## src/rtl/tm_rx_7seg9.sv

```systemverilog
// Receiver for the two-wire TM1640-style stream: synchronizes tm_clk/tm_din, decodes
// start/stop framing and LSB-first bytes, and rebuilds segment RAM, brightness and on flag.
module tm_rx_7seg9 #(
  parameter int DIGITS      = 9,
  parameter int SYNC_STAGES = 2
) (
  input  logic                  clk,
  input  logic                  rst,
  input  logic                  tm_clk,
  input  logic                  tm_din,
  output logic [8*DIGITS-1:0]   led_data_packed,
  output logic [2:0]            level,
  output logic                  on,
  output logic                  byte_valid,
  output logic [7:0]            rx_byte,
  output logic                  frame_done,
  output logic                  proto_err
);

  typedef enum logic [1:0] {IDLE, CMD, DATA, SKIP} state_t;

  state_t                 state_q;
  logic [SYNC_STAGES-1:0] clk_sync_q;
  logic [SYNC_STAGES-1:0] din_sync_q;
  logic                   sclk_h_q;
  logic                   sdin_h_q;
  logic [2:0]             cnt_q;
  logic [7:0]             shift_q;
  logic [3:0]             addr_q;
  logic                   fixed_q;
  logic [8*DIGITS-1:0]    shadow_q;
  logic [8*DIGITS-1:0]    led_q;
  logic [2:0]             level_q;
  logic                   on_q;
  logic                   byte_valid_q;
  logic [7:0]             rx_byte_q;
  logic                   frame_done_q;
  logic                   proto_err_q;

  logic       sclk;
  logic       sdin;
  logic       rise;
  logic       start_evt;
  logic       stop_evt;
  logic [7:0] byte_d;

  assign sclk = clk_sync_q[SYNC_STAGES-1];
  assign sdin = din_sync_q[SYNC_STAGES-1];

  // Start/stop need sclk high in both this and the previous cycle, so a data change
  // coinciding with a rising sclk is always treated as a bit sample instead.
  assign rise      = sclk & ~sclk_h_q;
  assign start_evt = sclk & sclk_h_q &  sdin_h_q & ~sdin;
  assign stop_evt  = sclk & sclk_h_q & ~sdin_h_q &  sdin;

  always_comb begin
    byte_d        = shift_q;
    byte_d[cnt_q] = sdin;
  end

  always_ff @(posedge clk or negedge rst) begin
    if (!rst) begin
      state_q      <= IDLE;
      clk_sync_q   <= '0;
      din_sync_q   <= '0;
      sclk_h_q     <= 1'b0;
      sdin_h_q     <= 1'b0;
      cnt_q        <= 3'd0;
      shift_q      <= 8'd0;
      addr_q       <= 4'd0;
      fixed_q      <= 1'b0;
      shadow_q     <= '0;
      led_q        <= '0;
      level_q      <= 3'd0;
      on_q         <= 1'b0;
      byte_valid_q <= 1'b0;
      rx_byte_q    <= 8'd0;
      frame_done_q <= 1'b0;
      proto_err_q  <= 1'b0;
    end else begin
      clk_sync_q   <= {clk_sync_q[SYNC_STAGES-2:0], tm_clk};
      din_sync_q   <= {din_sync_q[SYNC_STAGES-2:0], tm_din};
      sclk_h_q     <= sclk;
      sdin_h_q     <= sdin;
      byte_valid_q <= 1'b0;
      frame_done_q <= 1'b0;
      proto_err_q  <= 1'b0;

      if (stop_evt && state_q != IDLE) begin
        led_q        <= shadow_q;
        frame_done_q <= 1'b1;
        proto_err_q  <= (cnt_q != 3'd0);
        cnt_q        <= 3'd0;
        state_q      <= IDLE;
      end else if (start_evt) begin
        if (state_q != IDLE)
          proto_err_q <= (cnt_q != 3'd0);
        cnt_q   <= 3'd0;
        state_q <= CMD;
      end else if (rise && state_q != IDLE) begin
        shift_q <= byte_d;
        cnt_q   <= cnt_q + 3'd1;
        if (cnt_q == 3'd7) begin
          byte_valid_q <= 1'b1;
          rx_byte_q    <= byte_d;
          case (state_q)
            CMD: begin
              case (byte_d[7:6])
                2'b01: begin
                  fixed_q <= byte_d[2];
                  state_q <= SKIP;
                end
                2'b11: begin
                  addr_q  <= byte_d[3:0];
                  state_q <= DATA;
                end
                2'b10: begin
                  level_q <= byte_d[2:0];
                  on_q    <= byte_d[3];
                  state_q <= SKIP;
                end
                default: begin
                  proto_err_q <= 1'b1;
                  state_q     <= SKIP;
                end
              endcase
            end
            DATA: begin
              // Addresses at or beyond DIGITS match no slot and the byte is dropped.
              for (int k = 0; k < DIGITS; k++) begin
                if (addr_q == 4'(k))
                  shadow_q[8*k +: 8] <= byte_d;
              end
              if (!fixed_q)
                addr_q <= addr_q + 4'd1;
            end
            default: ;
          endcase
        end
      end
    end
  end

  assign led_data_packed = led_q;
  assign level           = level_q;
  assign on              = on_q;
  assign byte_valid      = byte_valid_q;
  assign rx_byte         = rx_byte_q;
  assign frame_done      = frame_done_q;
  assign proto_err       = proto_err_q;

endmodule
```

## config.mk

```make
export PLATFORM = asap7
export DESIGN_NAME = tm_rx_7seg9
export DESIGN_NICKNAME = d
export VERILOG_FILES = /design/src/rtl/tm_rx_7seg9.sv
export SDC_FILE = /design/constraint.sdc
export NUM_CORES = 1
export LEC_CHECK = 0
export BUFFER_PORTS_ARGS = -buffer_cell BUFx2_ASAP7_75t_R
export CELL_PAD_IN_SITES_DETAIL_PLACEMENT = 1
export CELL_PAD_IN_SITES_GLOBAL_PLACEMENT = 2
export CORE_ASPECT_RATIO = 1.5
export CORE_UTILIZATION = 42
export CORNER = TC
export CTS_BUF_LIST = BUFx8_ASAP7_75t_R
export DETAILED_ROUTE_END_ITERATION = 8
export PLACE_DENSITY_LB_ADDON = 0.1
export RECOVER_POWER = 25
export SLEW_MARGIN = 0
export SYNTH_ARGS = -nofsm -noshare
export SYNTH_HDL_FRONTEND = slang
export SYNTH_SLANG_ARGS = --single-unit
```

## constraint.sdc

```tcl
# times in ps, capacitances in fF
create_clock -name clk -period 340 [get_ports clk]
set_clock_uncertainty 15 [all_clocks]
set_input_delay 85 -clock clk [delete_from_list [all_inputs] [get_ports clk]]
set_output_delay 85 -clock clk [all_outputs]
set_load 2 [all_outputs]
```

==> key figures, run 1 <==
Clock network
  – CTS tree: built
  – Clock latency on the worst-skew pair: 65 ps
  – CTS Buf Count: 17
  – Clock buffer depth: 2
  – Post-cts sizing count: 0
  – Cts-stage hold buffer count: 0
  – Register clock-pin slew on the reported worst setup and hold paths: 19 ps
  – Clock sinks: 183
  – CTS root buffer: BUFx8
  – Post CTS Setup Buffer Count: 0
  – Htree depth: 4

Drt
  – TritonRoute pass-1 iters: 3
  – DRT antenna net count: 0
  – Routed wire length: 2350 um
  – Initial DRC Count: 186
  – Drt drc: 0
  – WL/cell: 1.95 um
  – Vias per cell: 6.16
  – Via count: 7433

Floorplan
  – Die Y: 22.7 um
  – Starting Density: 42.5%
  – Core Box Area: 281 um2
  – Area of the die: 358 um2
  – Die width: 15.8 um
  – I/O pin total: 91
  – # rows: 76

Power and ir drop
  – Worst VDD drop: 3.16 mV
  – Static leakage: 0.0980 uW
  – Pwr dens: 13200 nW/um2
  – Power Internal: 1190 uW
  – Sw Pwr: 672 uW
  – Net Sw Frac: 36.0%
  – Register share of total power: 39.1%
  – Clk pwr share: 23.1%
  – Combinational share of power: 37.9%

Final layout
  – Area Overhead vs Synth: 18.2%
  – Final #Nets: 1045
  – Final Cell Area: 142 um2
  – Share of layout cells above drive strength 1: 26.8%
  – ANT cells: 0
  – # fillers: 1865

Critical path
  – Reg2reg end: led_data_packed[18]
  – Startpoint Class: flop
  – Delay-heaviest family, CP: compound AO/OA/AOI/OAI gates
  – CP Capture Type: flop
  – R2r startpoint: state_q[0]
  – Reg-to-reg setup timing slack: 6 ps
  – CP max-delay cell: DFFASRHQNx1
  – Reg2Reg Depth: 4
  – CP Max Fanout: 70
  – Worst setup startpoint: state_q[0]
  – Worst-path cell chain: AOI21x1 > AND4x1 > BUFx24 > OA21x2
  – Critical Path RT: 371 ps
  – Worst Path Arrival: 364 ps
  – CP max stage delay: 81 ps
  – WS Path Type: flop to flop
  – Critical Path End: led_data_packed[18]
  – Buf+Inv Stages, Crit Path: 1
  – Total stage count of the critical path: 4

STA
  – Final worst path period share: 98.2%
  – Setup ws final: 6.19 ps
  – Final setup viols: 0
  – Slew Limit Fails: 0
  – Setup TNS: 0 ps
  – Fmax: 3000 MHz
  – Hold WS: 21.5 ps
  – Post-layout min period: 334 ps
  – Endpoints failing hold: 0
  – Worst-Margin Slew: 245 ps
  – RSZ-0062 raised after global routing: false
  – Slew HR: 23.5%

Global route
  – Vias in the first global route: 6917
  – First-pass GRT wire length: 3760 um
  – Largest net degree at the start of global routing: 77
  – GRT overflow: 0
  – Aggregate global-route resource usage: 8.42%

Worst hold path
  – Worst min path class: primary input to flop

Synth
  – #FFs+latches synth: 183
  – Avg Inst Size Synth: 0.155 um2
  – Synth Warn #: 1
  – Synthesized area: 120 um2
  – Synthesized instance count: 774
  – Fraction of the yosys area taken by sequential cells: 58.0%
  – Asr flop ratio synth: 100%
  – Count of cell types in the netlist: 31
  – Synth Flop Type: DFFASRHQNx1

Placed design
  – Placer's final routability congestion estimate: 0.550
  – Cell area after placement: 137 um2
  – DPL Wire Length: 1610 um
  – Pre-CTS setup slack: 20.0 ps
  – IO Port Bufs: 90

Run
  – Max Cap Viol: 0

Status
  – Status: finished, final reports clean
[cells in the mapped netlist, types with 3 or more instances]
library cell	number	area share, %
AND2x2	16	1.2
AND3x1	12	0.88
AND4x1	9	0.77
AO21x1	68	5.0
AOI21x1	11	1.1
BUFx2	37	2.3
BUFx3	9	0.66
BUFx4f	4	0.39
BUFx6f	5	0.61
DFFASRHQNx1	183	58
INVx1	107	3.9
NAND2x1	109	8.0
NOR2x1	63	4.6
OA211x2	6	0.58
OA21x2	102	8.7
OAI21x1	3	0.29
OAI22x1	3	0.37
OR2x2	3	0.22
OR3x1	7	0.51
[placed cells by master, fill, tap and decap left out, types with 4 or more instances in the layout]
cell / instances
AND2x2: 16
AND3x1: 12
AND4x1: 9
AO21x1: 68
AOI21x1: 11
BUFx2: 95
BUFx3: 21
BUFx8: 20
DFFASRHQNx1: 183
INVx1: 112
INVx2: 4
NAND2x1: 109
NOR2x1: 63
OA211x2: 6
OA21x2: 102
OR3x1: 7
TIEHIx1: 183
[worst min-delay path by stage]
| stage | from | to | slack, ps | cells past startpoint |
|---|---|---|---|---|
| 5_1_grt | tm_din | din_sync_q[0] | 16 | 2 |
| 2_1_floorplan | clk_sync_q[0] | clk_sync_q[1] | 32 | 1 |
| 3_3_place_gp | clk_sync_q[0] | clk_sync_q[1] | 32 | 1 |
| 4_1_cts | tm_clk | clk_sync_q[0] | 0.8 | 1 |
| 6_report | tm_clk | clk_sync_q[0] | 21 | 2 |
| 3_5_place_dp | din_sync_q[0] | din_sync_q[1] | 32 | 1 |
[cell type report]
class,count,area [um2],share of cell area [%]
sequential,183,69.4,49.0
multi-input combinational,427,40.9,28.9
timing repair buffer,121,9.84,6.95
tie,183,8.00,5.66
inverter,108,4.74,3.35
tap,152,4.43,3.13
clock buffer,20,3.50,2.47
clock inverter,12,0.758,0.536
[kinds of logic after synthesis]
group | count (synthesis) | share of synthesized area [%]
compound gates | 198 | 16.5
xor+xnor | 1 | 0.134
buf+inv | 163 | 7.87
flops | 183 | 58.0
other cells | 1 | 0.0365
simple gates | 228 | 17.5
[state kept, by name, summed over array words and instances (netlist names)]
| register | flops |
|---|---|
| led_data_packed | 72 |
| shadow_q | 72 |
| rx_byte | 8 |
| shift_q | 8 |
| addr_q | 4 |
| cnt_q | 3 |
| level | 3 |
| clk_sync_q | 2 |
| din_sync_q | 2 |
| state_q | 2 |
| byte_valid | 1 |
| fixed_q | 1 |
| frame_done | 1 |
| on | 1 |
| proto_err | 1 |
| sclk_h_q | 1 |
| sdin_h_q | 1 |
[metal layers]
| metal | wire length, um | GRT usage (%) | part of all wire [%] | vias up |
|---|---|---|---|---|
| M1 | - | - | - | 2785 |
| M2 | 906 | 18.9 | 39 | 4305 |
| M3 | 1240 | 17.6 | 53 | 281 |
| M4 | 135 | 1.94 | 5.7 | 62 |
| M5 | 66 | 2.84 | 2.8 | 0 |
| M6 | 0 | 0 | 0 | 0 |
| M7 | 0 | 0 | 0 | - |
[power groups by stage]
stage	Combinational, uW	Sequential [uW]	Clock [uW]
6_report	706	728	430
5_1_grt	750	735	456
4_1_cts	720	730	439
3_5_place_dp	716	743	0
3_3_place_gp	714	741	0
2_1_floorplan	486	735	0
[per-stage QoR]
step | instances | power (uW) | utilization (%)
floorplan | 956 | 1220 | -
global placement | 1172 | 1450 | 48.8
detailed placement | 1172 | 1460 | 48.8
CTS | 1204 | 1890 | 50.3
global route | 1206 | 1940 | 50.3
finish | 1206 | 1860 | 50.3
Power figures use the tool's default switching activity.
==> inputs of run 2 (changes only) <==
clock period = 310 ps   (was 340 ps; I/O delays follow)
==> run 2 against run 1 <==
Against the previous run:
- sequential power is 9.8% higher
- critical path depth is 2 higher
- critical path type unchanged
- combinational power is 14% higher
- fmax is 12% higher
- sequential share of layout area is 0.70 points lower
- worst hold slack worse by 10 ps
- sequential cell count stayed put
- count of clock-buffer cells in the layout is 3 higher
- total power is 12% higher
- highest routed layer unchanged
==> key figures, run 2 (synthesis results as in run 1) <==
Status
  – Status: finished, final reports clean (unchanged)

STA
  – Setup ws final: 11.2 ps (was 6.19 ps)
  – Slew Limit Fails: 0 (unchanged)
  – Final worst path period share: 96.4% (was 98.2%)
  – Fmax: 3350 MHz (was 3000 MHz)
  – Setup TNS: 0 ps (unchanged)
  – Hold WS: 11.4 ps (was 21.5 ps)
  – Endpoints failing hold: 0 (unchanged)
  – Slew HR: 20.6% (was 23.5%)
  – Worst-Margin Slew: 254 ps (was 245 ps)
  – RSZ-0062 raised after global routing: false (unchanged)
  – Post-layout min period: 299 ps (was 334 ps)
  – Final setup viols: 0 (unchanged)

Placed design
  – IO Port Bufs: 90 (unchanged)
  – Pre-CTS setup slack: 3.40 ps (was 20.0 ps)
  – Post-Place Cells: 1187 (was 1172)
  – DPL Wire Length: 1670 um (was 1610 um)
  – Placer's final routability congestion estimate: 0.560 (was 0.550)

Global route
  – Aggregate global-route resource usage: 8.28% (was 8.42%)
  – Largest net degree at the start of global routing: 57 (was 77)
  – GRT overflow: 0 (unchanged)
  – First-pass GRT wire length: 3710 um (was 3760 um)
  – Vias in the first global route: 7011 (was 6917)

Final layout
  – Final #Nets: 1062 (was 1045)
  – Area Overhead vs Synth: 19.9% (was 18.2%)
  – Share of layout cells above drive strength 1: 28.1% (was 26.8%)
  – # fillers: 1882 (was 1865)
  – Non-filler cells, final: 1219 (was 1206)
  – Most frequent cells in the layout: DFFASRHQNx1, TIEHIx1, INVx1, NAND2x1, OA21x2 (unchanged)
  – ANT cells: 0 (unchanged)

Worst hold path
  – Hold path start: tm_clk (unchanged)
  – WHS Endpoint: clk_sync_q[0] (unchanged)
  – Worst Hold Path Cells: 2 (unchanged)
  – Worst min path class: primary input to flop (unchanged)

Floorplan
  – I/O pin total: 91 (unchanged)
  – Die Y: 22.7 um (unchanged)
  – Area of the die: 358 um2 (unchanged)
  – Die width: 15.8 um (unchanged)
  – # rows: 76 (unchanged)
  – Core Box Area: 281 um2 (unchanged)
  – Starting Density: 42.5% (unchanged)

Critical path
  – Startpoint Class: flop (unchanged)
  – WS Path Type: flop to flop (unchanged)
  – R2r startpoint: state_q[1] (was state_q[0])
  – Reg-to-reg setup timing slack: 11 ps (was 6 ps)
  – CP Max Fanout: 16 (was 70)
  – CP Capture Type: flop (unchanged)
  – Reg2reg end: shadow_q[22] (was led_data_packed[18])
  – Worst Path Arrival: 345 ps (was 364 ps)
  – Reg2Reg Depth: 6 (was 4)
  – Critical Path RT: 356 ps (was 371 ps)

Power and ir drop
  – Pwr dens: 14500 nW/um2 (was 13200 nW/um2)
  – Final Total Pwr: 2090 uW (was 1860 uW)
  – Worst VDD drop: 4.24 mV (was 3.16 mV)
  – Static leakage: 0.103 uW (was 0.0980 uW)

Drt
  – Via count: 7319 (was 7433)
  – Routed wire length: 2330 um (was 2350 um)
  – Initial DRC Count: 159 (was 186)
  – Drt drc: 0 (unchanged)
  – Vias per cell: 6.00 (was 6.16)
  – TritonRoute pass-1 iters: 3 (unchanged)
  – WL/cell: 1.91 um (was 1.95 um)
  – DRT antenna net count: 0 (unchanged)

Clock network
  – Clock buffer depth: 2 (unchanged)
  – Register clock-pin slew on the reported worst setup and hold paths: 18 ps (was 19 ps)
  – Clock sinks: 183 (unchanged)
  – CTS Buf Count: 17 (unchanged)
  – CTS tree: built (unchanged)
  – Htree depth: 4 (unchanged)
  – Clock latency on the worst-skew pair: 68 ps (was 65 ps)
  – CTS root buffer: BUFx8 (unchanged)

Run
  – Max Cap Viol: 0 (unchanged)
run 2: cell type report:
type,instances,area (um2),share of cell area (%)
Tap cell,152,4.43,3.09
Inverter,108,4.75,3.31
Clock inverter,5,0.306,0.213
Timing Repair Buffer,138,11.8,8.20
Clock buffer,23,4.02,2.80
Tie cell,183,8.00,5.58
Multi-Input combinational cell,427,40.9,28.5
Sequential cell,183,69.4,48.3
run 2: per-stage QoR:
stage                     util, %  instance area [um2]
after global placement       49.5                  139
final                        51.0                  144
after floorplan                 -                  128
after detailed placement     49.5                  139
after CTS                    51.1                  144
after global routing         51.0                  144
run 2: worst max path at each step:
stage	endpoint	from
finish	shadow_q[22]	state_q[1]
CTS	shadow_q[67]	clk_sync_q[1]
global route	shadow_q[22]	state_q[1]
detailed placement	shadow_q[65]	clk_sync_q[1]
global placement	shadow_q[64]	clk_sync_q[1]
floorplan	shadow_q[22]	state_q[0]
run 2: repair_timing:
action,CTS,global route
pin swaps,1,2
endpoints found under the hold margin,2,5
hold buffers,2,1
endpoints found under the setup margin,5,14
setup buffers,0,1
gates resized for setup,0,2
run 2: worst max-delay path, stage by stage, from the launching register on:
cell and delay, ps:
DFFASRHQNx1 65, BUFx3 30, INVx1 16, AND2x2 41, AND5x2 73, NOR2x1 20
AO21x2 27
run 2: layer usage:
metal  routed length [um]  part of all wire [%]  vias to the layer above  track usage (%)
M7                      0                     0                        -                0
M6                      0                     0                        0                0
M5                     59                   2.5                        0             2.31
M4                    135                   5.8                       61             2.49
M3                   1210                    52                      216             17.3
M2                    924                    40                     4227             18.5
M1                      -                     -                     2815                -
run 2: where the power goes:
group,internal [uW],total (uW),switching (uW)
logic,361,802,441
registers,740,799,58.8
clock network,254,485,230
total,1360,2090,730
